**src/rtl/mem_access_sequencer.sv**
```systemverilog
// Memory-stage access sequencer: direct, byte and multi-level indirect loads/stores
// against a single-ported data memory, with pipeline abort and drain handling.
module mem_access_sequencer #(
  parameter int unsigned WIDTH   = 16,
  parameter int unsigned ADDR_W  = 16,
  parameter int unsigned MAX_IND = 1,
  parameter int unsigned LANES   = WIDTH / 8
) (
  input  logic                         clk,
  input  logic                         reset,
  input  logic                         req_valid,
  output logic                         req_ready,
  input  logic [1:0]                   req_op,
  input  logic [$clog2(MAX_IND+1)-1:0] req_ind,
  input  logic [ADDR_W-1:0]            req_addr,
  input  logic [WIDTH-1:0]             req_wdata,
  input  logic                         abort,
  output logic                         mem_read,
  output logic                         mem_write,
  output logic [ADDR_W-1:0]            mem_address,
  output logic [WIDTH-1:0]             mem_wdata,
  output logic [LANES-1:0]             mem_byte_enable,
  input  logic                         mem_resp,
  input  logic [WIDTH-1:0]             mem_rdata,
  output logic                         rsp_valid,
  output logic [WIDTH-1:0]             rsp_rdata,
  output logic                         stall
);

  localparam int unsigned IndW  = $clog2(MAX_IND + 1);
  localparam int unsigned LaneW = (LANES > 1) ? $clog2(LANES) : 1;

  typedef enum logic [2:0] {StIdle, StInd, StAcc, StResp, StDrain} state_e;

  state_e             state_q;
  logic [1:0]         op_q;
  logic [WIDTH-1:0]   wdata_q;
  logic [ADDR_W-1:0]  addr_q;
  logic [IndW-1:0]    ind_cnt_q;
  logic               mem_read_q;
  logic               mem_write_q;
  logic [ADDR_W-1:0]  mem_address_q;
  logic [WIDTH-1:0]   mem_wdata_q;
  logic [LANES-1:0]   mem_be_q;
  logic               rsp_valid_q;
  logic [WIDTH-1:0]   rsp_rdata_q;

  logic [IndW-1:0]    ind_clamped;
  logic [ADDR_W-1:0]  rd_addr;
  logic [ADDR_W-1:0]  acc_addr;
  logic [1:0]         acc_op;
  logic [WIDTH-1:0]   acc_wd;
  logic [LaneW-1:0]   acc_lane;
  logic [LaneW-1:0]   cur_lane;
  logic               acc_read;
  logic               acc_write;
  logic [LANES-1:0]   acc_be;
  logic [WIDTH-1:0]   acc_wdata;
  logic [WIDTH-1:0]   rd_shifted;
  logic [WIDTH-1:0]   load_data;

  // op encoding: bit 0 selects store, bit 1 selects byte access
  always_comb begin
    ind_clamped = req_ind;
    if (32'(req_ind) > MAX_IND) begin
      ind_clamped = IndW'(MAX_IND);
    end
  end

  assign rd_addr = mem_rdata[ADDR_W-1:0];

  // The final access is set up either straight from the request or from the last pointer read.
  always_comb begin
    acc_addr  = (state_q == StIdle) ? req_addr  : rd_addr;
    acc_op    = (state_q == StIdle) ? req_op    : op_q;
    acc_wd    = (state_q == StIdle) ? req_wdata : wdata_q;
    acc_lane  = acc_addr[LaneW-1:0];
    acc_read  = ~acc_op[0];
    acc_write = acc_op[0];
    acc_be    = '1;
    acc_wdata = '0;
    if (acc_op[0]) begin
      if (acc_op[1]) begin
        acc_be           = '0;
        acc_be[acc_lane] = 1'b1;
        acc_wdata        = {LANES{acc_wd[7:0]}};
      end else begin
        acc_wdata = acc_wd;
      end
    end
  end

  always_comb begin
    cur_lane   = addr_q[LaneW-1:0];
    rd_shifted = mem_rdata >> {cur_lane, 3'b000};
    load_data  = op_q[1] ? WIDTH'(rd_shifted[7:0]) : mem_rdata;
  end

  always_ff @(posedge clk or posedge reset) begin
    if (reset) begin
      state_q       <= StIdle;
      op_q          <= '0;
      wdata_q       <= '0;
      addr_q        <= '0;
      ind_cnt_q     <= '0;
      mem_read_q    <= 1'b0;
      mem_write_q   <= 1'b0;
      mem_address_q <= '0;
      mem_wdata_q   <= '0;
      mem_be_q      <= '0;
      rsp_valid_q   <= 1'b0;
      rsp_rdata_q   <= '0;
    end else begin
      rsp_valid_q <= 1'b0;
      unique case (state_q)
        StIdle: begin
          if (req_valid) begin
            op_q          <= req_op;
            wdata_q       <= req_wdata;
            addr_q        <= req_addr;
            ind_cnt_q     <= ind_clamped;
            mem_address_q <= req_addr;
            if (ind_clamped != '0) begin
              state_q     <= StInd;
              mem_read_q  <= 1'b1;
              mem_write_q <= 1'b0;
              mem_be_q    <= '1;
              mem_wdata_q <= '0;
            end else begin
              state_q     <= StAcc;
              mem_read_q  <= acc_read;
              mem_write_q <= acc_write;
              mem_be_q    <= acc_be;
              mem_wdata_q <= acc_wdata;
            end
          end
        end
        StInd: begin
          if (mem_resp) begin
            addr_q    <= rd_addr;
            ind_cnt_q <= ind_cnt_q - IndW'(1);
            if (abort) begin
              state_q    <= StIdle;
              mem_read_q <= 1'b0;
            end else if (ind_cnt_q > IndW'(1)) begin
              mem_address_q <= rd_addr;
            end else begin
              state_q       <= StAcc;
              mem_address_q <= rd_addr;
              mem_read_q    <= acc_read;
              mem_write_q   <= acc_write;
              mem_be_q      <= acc_be;
              mem_wdata_q   <= acc_wdata;
            end
          end else if (abort) begin
            state_q <= StDrain;
          end
        end
        StAcc: begin
          if (mem_resp) begin
            mem_read_q  <= 1'b0;
            mem_write_q <= 1'b0;
            if (abort) begin
              state_q <= StIdle;
            end else begin
              state_q     <= StResp;
              rsp_valid_q <= 1'b1;
              if (!op_q[0]) begin
                rsp_rdata_q <= load_data;
              end
            end
          end else if (abort) begin
            state_q <= StDrain;
          end
        end
        StResp: begin
          state_q <= StIdle;
        end
        StDrain: begin
          // Wait out the outstanding access; its data is discarded.
          if (mem_resp) begin
            state_q     <= StIdle;
            mem_read_q  <= 1'b0;
            mem_write_q <= 1'b0;
          end
        end
        default: begin
          state_q <= StIdle;
        end
      endcase
    end
  end

  assign req_ready       = (state_q == StIdle);
  assign stall           = (state_q != StIdle);
  assign mem_read        = mem_read_q;
  assign mem_write       = mem_write_q;
  assign mem_address     = mem_address_q;
  assign mem_wdata       = mem_wdata_q;
  assign mem_byte_enable = mem_be_q;
  assign rsp_valid       = rsp_valid_q;
  assign rsp_rdata       = rsp_rdata_q;

endmodule

```
**config.mk**
```make
export PLATFORM = ihp-sg13g2
export DESIGN_NAME = mem_access_sequencer
export DESIGN_NICKNAME = d
export VERILOG_FILES = /design/src/rtl/mem_access_sequencer.sv
export SDC_FILE = /design/constraint.sdc
export NUM_CORES = 1
export LEC_CHECK = 0
export BUFFER_PORTS_ARGS = -buffer_cell sg13g2_buf_4
export CORE_MARGIN = 22
export CORE_UTILIZATION = 45
export DETAILED_ROUTE_END_ITERATION = 12
export GPL_ROUTABILITY_DRIVEN = 0
export PLACE_DENSITY = 0.71
export SETUP_SLACK_MARGIN = 0.3
export SYNTH_ARGS = -nofsm -noshare
export SYNTH_HDL_FRONTEND = slang
export SYNTH_SLANG_ARGS = --single-unit
```
**constraint.sdc**
```tcl
create_clock -name clk -period 3.55 [get_ports clk]
set_input_delay 0.1775 -clock clk [delete_from_list [all_inputs] [get_ports clk]]
set_output_delay 0.1775 -clock clk [all_outputs]
set_load 0.01 [all_outputs]
```
**ihp-sg13g2_excerpts/config.mk**
```make
# From ihp-sg13g2/config.mk (excerpt)
# The design's config.mk overrides what is set with ?=.
export DONT_USE_CELLS += \
sg13g2_lgcp_1 \
sg13g2_sighold \
sg13g2_slgcp_1 \
sg13g2_dfrbp_2
export IO_PLACER_V ?= Metal2
export IO_PLACER_H ?= Metal3
export CORE_MARGIN ?= 17.5
export PLACE_DENSITY ?= 0.65
export MIN_ROUTING_LAYER    ?= Metal2
export MAX_ROUTING_LAYER    ?= Metal5
```
**ihp-sg13g2_excerpts/tech.lef**
```lef
# From ihp-sg13g2/lef/sg13g2_tech.lef (excerpt)
LAYER Metal2
  TYPE ROUTING ;
  DIRECTION VERTICAL ;
  PITCH 0.48 ;
  WIDTH 0.20 ;
END Metal2
LAYER Metal3
  TYPE ROUTING ;
  DIRECTION HORIZONTAL ;
  PITCH 0.42 ;
  WIDTH 0.20 ;
END Metal3
LAYER Metal4
  TYPE ROUTING ;
  DIRECTION VERTICAL ;
  PITCH 0.48 ;
  WIDTH 0.20 ;
END Metal4
LAYER Metal5
  TYPE ROUTING ;
  DIRECTION HORIZONTAL ;
  PITCH 0.42 ;
  WIDTH 0.20 ;
END Metal5
# From ihp-sg13g2/lef/sg13g2_stdcell.lef (excerpt)
SITE CoreSite
  CLASS CORE ;
  SIZE 0.48 BY 3.78 ;
END CoreSite
```
**ihp-sg13g2_excerpts/setRC.tcl**
```tcl
# From ihp-sg13g2/setRC.tcl (excerpt)
# Resistance in kohm and capacitance in pF, per um of wire. Final timing uses extracted values instead.
set_layer_rc -layer Metal2 -resistance 2.53519E-03 -capacitance 1.69121E-04
set_layer_rc -layer Metal3 -resistance 1.54329E-03 -capacitance 1.82832E-04
set_layer_rc -layer Metal4 -resistance 6.31424E-04 -capacitance 1.66454E-04
set_layer_rc -layer Metal5 -resistance 6.84051E-04 -capacitance 8.57431E-05
set_wire_rc -signal -resistance 2.07259E-03 -capacitance 1.73072E-04
set_wire_rc -clock -resistance 2.48603E-03 -capacitance 1.44812E-04
```
**ihp-sg13g2_excerpts/cells.lib**
```liberty
/* An excerpt, not the whole library; the values are those that the flow read. It holds, for a
   selection of cell families, the type with the most instances after synthesis. Some cells of the
   worst setup path after layout are included. Some of that path's arcs have their delay table, in
   full. The other tables are samples, cut to their first index points. Everything else is left out.
   */
/* ihp-sg13g2/lib/sg13g2_stdcell_typ_1p20V_25C.lib */
library (sg13g2_stdcell_typ_1p20V_25C) {
  delay_model : table_lookup;
  capacitive_load_unit (1,pf);
  leakage_power_unit : "1pW";
  time_unit : "1ns";
  voltage_unit : "1V";
  nom_temperature : 25;
  nom_voltage : 1.2;
  operating_conditions (sg13g2_stdcell_typ_1p20V_25C) {
    process : 1;
    temperature : 25;
    voltage : 1.2;
  }
  lu_table_template (TIMING_DELAY_7x7ds1) {
    variable_1 : input_net_transition;
    variable_2 : total_output_net_capacitance;
  }
  power_lut_template (passive_POWER_7x1ds1) {
    variable_1 : input_transition_time;
  }
  cell (sg13g2_buf_1) {
    area : 7.2576;
    pin (X) {
      direction : "output";
      function : "A";
      timing () {
        related_pin : "A";
        timing_sense : positive_unate;
        timing_type : combinational;
        cell_fall (TIMING_DELAY_7x7ds1) {
          index_1 ("0.0186, 0.0966, 0.174, 0.3294, 0.6408, 1.263, 2.5074");
          index_2 ("0.001, 0.0234, 0.039, 0.0648, 0.108, 0.18, 0.3");
          values ( \
            "0.0526983, 0.107891, 0.142774, 0.200168, 0.296146, 0.455843, 0.722237", \
            "0.0854813, 0.142136, 0.177085, 0.234525, 0.330515, 0.491617, 0.756459", \
            "0.105421, 0.163464, 0.198522, 0.256115, 0.352066, 0.511884, 0.778005", \
            "0.132725, 0.194589, 0.229552, 0.287209, 0.383192, 0.54323, 0.809102", \
            "0.16867, 0.237272, 0.27227, 0.32979, 0.425438, 0.585066, 0.851331", \
            "0.212305, 0.292907, 0.329177, 0.387075, 0.482603, 0.641712, 0.908017", \
            "0.262584, 0.362418, 0.402889, 0.463657, 0.559591, 0.719389, 0.985341" \
          );
        }
      }
    }
    pin (A) {
      direction : "input";
      capacitance : 0.00226339;
    }
  }
  cell (sg13g2_dfrbpq_1) {
    area : 48.9888;
    cell_leakage_power : 510.516;
    pin (Q) {
      direction : "output";
      function : "IQ";
    }
    pin (CLK) {
      direction : "input";
      capacitance : 0.00276968;
      internal_power () {
        rise_power (passive_POWER_7x1ds1) {
          index_1 ("0.0186, 0.0966, 0.174");
          values ( \
            "0.0110468, 0.0106605, 0.0106869" \
          );
        }
      }
    }
    pin (D) {
      direction : "input";
      capacitance : 0.00141962;
    }
    pin (RESET_B) {
      direction : "input";
      capacitance : 0.00508666;
    }
    ff (IQ,IQN) {
      clear : "RESET_B'";
      clocked_on : "CLK";
      next_state : "D";
    }
  }
  cell (sg13g2_mux2_1) {
    area : 18.144;
    cell_leakage_power : 246.339;
    pin (X) {
      direction : "output";
      function : "(!S*A0)+(S*A1)";
    }
    pin (A0) {
      direction : "input";
      capacitance : 0.00278055;
    }
    pin (A1) {
      direction : "input";
      capacitance : 0.00288461;
    }
    pin (S) {
      direction : "input";
      capacitance : 0.00505031;
    }
  }
  cell (sg13g2_nand2_1) {
    area : 7.2576;
    cell_leakage_power : 81.2456;
    pin (Y) {
      direction : "output";
      function : "!(A*B)";
    }
    pin (A) {
      direction : "input";
      capacitance : 0.00288593;
    }
    pin (B) {
      direction : "input";
      capacitance : 0.00297812;
    }
  }
  cell (sg13g2_o21ai_1) {
    area : 9.072;
    cell_leakage_power : 126.64;
    pin (Y) {
      direction : "output";
      function : "!((A1+A2)*B1)";
      timing () {
        related_pin : "A1";
        timing_sense : negative_unate;
        timing_type : combinational;
        cell_rise (TIMING_DELAY_7x7ds1) {
          index_1 ("0.0186, 0.0966, 0.174, 0.3294, 0.6408, 1.263, 2.5074");
          index_2 ("0.001, 0.0234, 0.039, 0.0648, 0.108, 0.18, 0.3");
          values ( \
            "0.0668415, 0.223627, 0.330984, 0.508018, 0.804765, 1.29807, 2.12143", \
            "0.0953483, 0.256032, 0.363672, 0.540956, 0.837477, 1.33134, 2.15476", \
            "0.113884, 0.283765, 0.391799, 0.569293, 0.86581, 1.36012, 2.18272", \
            "0.14018, 0.334521, 0.447091, 0.626565, 0.923634, 1.41808, 2.24234", \
            "0.177062, 0.419033, 0.545726, 0.737104, 1.04045, 1.5361, 2.35958", \
            "0.230108, 0.545586, 0.69841, 0.92049, 1.25197, 1.76604, 2.59242", \
            "0.311662, 0.729801, 0.929623, 1.20332, 1.59581, 2.17108, 3.04503" \
          );
        }
      }
    }
    pin (A1) {
      direction : "input";
      capacitance : 0.00337155;
    }
    pin (A2) {
      direction : "input";
      capacitance : 0.0033406;
    }
    pin (B1) {
      direction : "input";
      capacitance : 0.00320963;
    }
  }
}
```
-- After elaboration in Yosys (flattened, before gate mapping)
Cells that the tools add are included.
- word-level logic and storage cells: 87
- output and inout port bits: 55
- bits in registers: 75
- input port bits: 56
- bitwise operators: 3
- order comparisons: 2
- eq/ne operators: 8
- mux-type cells: 49
- shifts and indexed selects: 1
- reduce and logical (&&, ||, !) cells: 13
- operators with widths (cell ; count):
    16-bit two-way mux ; 11
    16-bit one-hot mux with 2 select lines ; 2
    2-bit two-way mux ; 10
    16-bit by 4-bit right shift with 8-bit output ; 1
    1-bit two-way mux ; 15
    3-bit two-way mux ; 5
    3-bit one-hot mux with 4 select lines ; 1
    4-bit AND reduction ; 3
    2-bit inequality test (second input constant) ; 4
    1-bit one-hot mux with 3 select lines ; 2
    3-bit nonzero test ; 2
    5-bit AND reduction ; 1
    2-bit one-hot mux with 2 select lines ; 1
    2-bit AND reduction ; 2
    3-bit by 1-bit equality test with 1-bit output (second input constant) ; 1
    3-bit by 2-bit equality test with 1-bit output (second input constant) ; 1
    3-bit equality test (second input constant) ; 1
    3-bit zero test ; 1
    1-bit inverter ; 3
    3-bit AND reduction ; 1
    1-bit by 2-bit less-than comparator with 1-bit output (second input constant) ; 1
    2-bit by 1-bit inequality test with 1-bit output (second input constant) ; 1
    1-bit one-hot mux with 2 select lines ; 1
    2-bit nonzero test ; 1
    4 further kinds ; 4

-- Depth between registers and ports, before layout
- word-level depth: 11
- gate-level depth with buffers: 7

-- Worst setup path after synthesis
OpenSTA, ideal clock, no wires.
- path kind: reg-to-reg
- start: register state_q[2]
- end: register mem_wdata_q[4], in the netlist mem_wdata[4]
- setup time: 0.128 ns
- stages on the path, launching flop included: 8
- data arrival time: 1.033 ns
- setup slack: 2.389 ns
- clock period less this slack: 1.161 ns
- path through: dfrbpq_1 -> buf_4 -> nor3_2 -> nand3_1 -> a21o_1 -> buf_4 -> buf_4 -> o21ai_1
- word-level cells in the longest chain between the ends: 7
- elaborated cells on any way between the ends: 16
- ends and longest elaborated chain (item ; line ; text):
    start, declared ; 35 ; state_e state_q;
    start signal, assigned ; 101 ; state_q <= StIdle;
    start signal, assigned ; 124 ; state_q <= StInd;
    start signal, assigned ; 130 ; state_q <= StAcc;
    3-bit zero test ; 75, 76, 115 ;
    16-bit two-way mux ; 76 ; acc_wd = (state_q == StIdle) ? req_wdata : wdata_q;
    16-bit two-way mux ; 83 ; if (acc_op[1]) begin
    16-bit two-way mux ; 82 ; if (acc_op[0]) begin
    16-bit two-way mux, on equally long branches ; 142, 123 ;
    16-bit two-way mux, on equally long branches ; 139, 117 ;
    16-bit one-hot mux with 2 select lines ; 115 ; unique case (state_q)
    end signal, assigned ; 134 ; mem_wdata_q <= acc_wdata;
    end signal, assigned ; 153 ; mem_wdata_q <= acc_wdata;
    end, declared ; 43 ; logic [WIDTH-1:0] mem_wdata_q;
Several ways; a longest one is shown, not always the timed one. The select of a mux whose other input is x is not followed.
A chain may end at the register's enable or synchronous reset.

-- Worst setup path in the final report
- start: register state_q[0]
- end: register mem_wdata_q[1], in the netlist mem_wdata[1]
The elaborated chain is that of the path after synthesis.

-- Cells and area after synthesis, for the excerpt's cell types
- instances and area (library cell ; count ; total area (um2)):
    dfrbpq_1 ; 75 ; 3674.2
    mux2_1 ; 74 ; 1342.7
    nand2_1 ; 34 ; 246.8
    o21ai_1 ; 31 ; 281.2
    buf_1 ; 17 ; 123.4
    other types (19) ; 110 ; 1043.1
    total ; 341 ; 6711.2

-- Slew, load and delay along the final worst setup path
Extracted parasitics: loads include the wires, and delays are computed at the effective capacitance, not at the whole load.
- path kind: reg-to-reg
- launch clock arrival: 0.3358 ns
- arcs (library cell ; arc ; transitions ; input wire delay (ns) ; input transition (ns) ; fanout ; load (pF) ; arc delay (ns)):
    dfrbpq_1 ; CLK to Q ; rise to fall ; 0.0000 ; 0.0350 ; 8 ; 0.0279 ; 0.2268
    buf_1 ; A to X ; fall to fall ; 0.0004 ; 0.0913 ; 8 ; 0.0364 ; 0.1687
    nor3_2 ; C to Y ; fall to rise ; 0.0004 ; 0.1182 ; 7 ; 0.0352 ; 0.2360
    nand3_1 ; C to Y ; rise to fall ; 0.0002 ; 0.2530 ; 4 ; 0.0180 ; 0.2340
    a21o_1 ; A2 to X ; fall to fall ; 0.0003 ; 0.1846 ; 3 ; 0.0127 ; 0.1905
    buf_1 ; A to X ; fall to fall ; 0.0001 ; 0.0566 ; 7 ; 0.0303 ; 0.1397
    buf_1 ; A to X ; fall to fall ; 0.0006 ; 0.0998 ; 8 ; 0.0356 ; 0.1700
    o21ai_1 ; A1 to Y ; fall to rise ; 0.0004 ; 0.1157 ; 1 ; 0.0035 ; 0.1178
- data arrival time: 1.8219 ns
- data required time: 3.7536 ns
- setup slack: 1.9317 ns

==> qor.yml <==
run_status:
  status: "complete, but fails checks"
  violations: "max-fanout violations"
yosys:
  syn_area_per_cell_um2: 19.68
  synthTopCellsByCount: "75 x dfrbpq_1, 74 x mux2_1, 34 x nand2_1"
  ys_seq_elements: 75
  yosys.area.top_type_share_pct: 54.75
  syn_nets: 397
  ys.flop_type: "dfrbpq_1"
  synth_area_leaders: "dfrbpq_1 55%, mux2_1 20%, o21ai_1 4.2%"
  yosys.area.top_type: "dfrbpq_1"
  synth_seq_area_share_pct: 54.75
  synth.distinct_cells: 24
  syn_inst: 341
  yosysWarnings: 1
  synth_area_mm2: 0.006711
  synthMostInstantiatedCell: "dfrbpq_1"
sta:
  finalCritPeriodShare_pct: 45.59
  drv_slew: 0
  setup_viol: 0
  worstMarginPinSlew_ps: 349.9
  tns_ps: 0
  fin_skew_ps: 6.428
  drv_fanout: 1
  fmaxAchievable_ghz: 0.6179
  slew_headroom_pct: 86.05
  hold_viol: 0
  fin_crit_ps: 1618
  rsz0062_at_grt: "false"
cts:
  worstSkewPairLatency_ps: 340
  cts-root-buf: "buf_4"
  cts_buffers: 17
  cts_tree: "built"
  htreeDepth: 4
  cts_sinks: 75
  clock_path_buffers: 2
  cts.clk_slew.worst_paths_ps: 30
  postCtsSetupBuffers: 0
setup_path:
  end_kind: "flip-flop"
  arrival_ps: 1820
  worstPathRequired_ps: 3750
  crit_path_start_kind: "flip-flop"
  reg2reg_depth: 7
  regToRegSetupSlack_ps: 1930
  path_class: "flip-flop to flip-flop"
  reg2reg_to: "mem_wdata[1]"
  critPathMaxFanout: 8
  rr_startpoint: "state_q[0]"
die:
  die_x_um: 166.1
  taps: 0
  rows: 32
  die_h_um: 166.1
  start_util_pct: 45.51
  dieArea_mm2: 0.02760
  core_area_mm2: 0.01475
  top_level_ports: 111
power_and_ir_drop:
  leakage_nw: 438.1
  power_density_mw_per_mm2: 409.1
  ir_drop_v: 0.004469
  power.total_mw: 3.609
grt:
  grt_pass1_wl_um: 22590
  gr-total-overflow: 0
  grt_pass1_vias: 3185
  grt_max_degree: 17
  grt_use_total_pct: 7.350
  antenna_found_initial: 0
min_path:
  hold_depth: 3
  hold-path-endpoint: "rsp_rdata[13]"
  min_path_type: "input pin to flip-flop"
  min_from: "mem_rdata[13]"
final_layout:
  antenna_cells: 0
  drive_gt1_share_pct: 26.23
  design_area_mm2: 0.008823
  syn2layout_area_growth_pct: 31.47
  nets: 541
drt:
  vias: 2931
  dr.pass1.iters: 4
  postRouteAntennaNets: 0
  wl_metal2_um: 7172
  wirelength_um: 14620
  drtIter0Drc: 151
  via_per_inst: 6.006
  wl_metal3_um: 7182
  drcViolationCount: 0
  routedWlPerCell_um: 29.97
  dr_wl_metal4_um: 268
flow_run:
  drv_cap: 0
place:
  dp_hpwl_um: 12040
  io_buffers: 110
  placed_cell_area_mm2: 0.008372
## layer usage
metal | vias to the layer above | share of wire, % | GRT usage (%)
Metal1 | 1538 | - | -
Metal2 | 1337 | 49 | 17.33
Metal3 | 56 | 49 | 12.59
Metal4 | 0 | 1.8 | 0
Metal5 | - | 0 | 0
## power breakdown
part,internal (mW),switching [mW],total [mW]
Clock,0.344,0.225,0.569
Combinational,0.725,0.542,1.27
Sequential,1.63,0.146,1.77
## area by class of cell
cell class                 count  area (um2)
clock buffer                  17       391.9
clock inverter                 5       27.22
fill                         780        5924
inverter                       8       43.55
multi-input combinational    236        2803
sequential                    75        3674
timing repair buffer         147        1883
## repair_timing
item                                   CTS  global route
endpoints found under the hold margin    2             0
gates resized for setup                  0             0
hold buffers                             2             0
## cells in the final DEF (no fill, tap or decap)
cell,n
nor3_1,4
o21ai_1,31
or2_1,2
buf_4,111
buf_8,16
dfrbpq_1,75
nand2_1,34
nand3_1,4
dlygate4sd3_1,2
a21oi_1,28
and2_1,7
nor2b_1,16
a221oi_1,1
nor2_1,4
a22oi_1,6
mux2_1,74
nand2b_1,15
or4_1,1
and3_1,1
buf_1,35
nand3b_1,2
xnor2_1,1
a21o_1,4
nor3_2,1
inv_1,13
## worst max-delay path by stage
stage                     startpoint         endpoint  slack, ps  cells past startpoint
after floorplan                reset        addr_q[0]       1860                      1
after global placement    state_q[1]  mem_address[11]       2060                      6
after detailed placement  state_q[0]    mem_wdata[12]       1960                      7
after CTS                 state_q[0]     mem_wdata[1]       1950                      7
after global routing      state_q[0]    mem_wdata[13]       1770                      7
final                     state_q[0]     mem_wdata[1]       1930                      7
## through the flow
stage | instances | worst slack [ps] | utilization (%) | hold WS, ps
3_5_place_dp | 464 | 1960 | 56.77 | 279.5
3_3_place_gp | 464 | 2062 | 56.77 | 274.6
2_1_floorplan | 341 | 1860 | - | 233.4
6_report | 488 | 1932 | 59.83 | 24.61
4_1_cts | 488 | 1951 | 59.83 | 10.92
5_1_grt | 488 | 1770 | 59.83 | 0.6624
## flip-flops by register name, summed over array words and instances, names as in the netlist
register         count
mem_address         16
wdata_q             16
rsp_valid            1
mem_read             1
mem_write            1
rsp_rdata           16
state_q              3
mem_wdata           16
addr_q               1
op_q                 2
mem_byte_enable      2
## worst max-delay path: stages, from the launching register on
cell and delay [ps]:
dfrbpq_1 230, buf_1 170, nor3_2 240, nand3_1 230, a21o_1 190, buf_1 140, buf_1 170, o21ai_1 120
## cell families after synthesis
| kind of cell | count (synthesis) | synth area share (%) |
|---|---|---|
| AO/OA/AOI/OAI | 70 | 9.919 |
| XOR/XNOR | 1 | 0.2163 |
| buffers and inverters | 30 | 3.488 |
| flip-flops | 75 | 54.75 |
| multiplexers | 74 | 20.01 |
| AND/OR/NAND/NOR | 91 | 11.63 |
(Power assumes the default switching activity.)
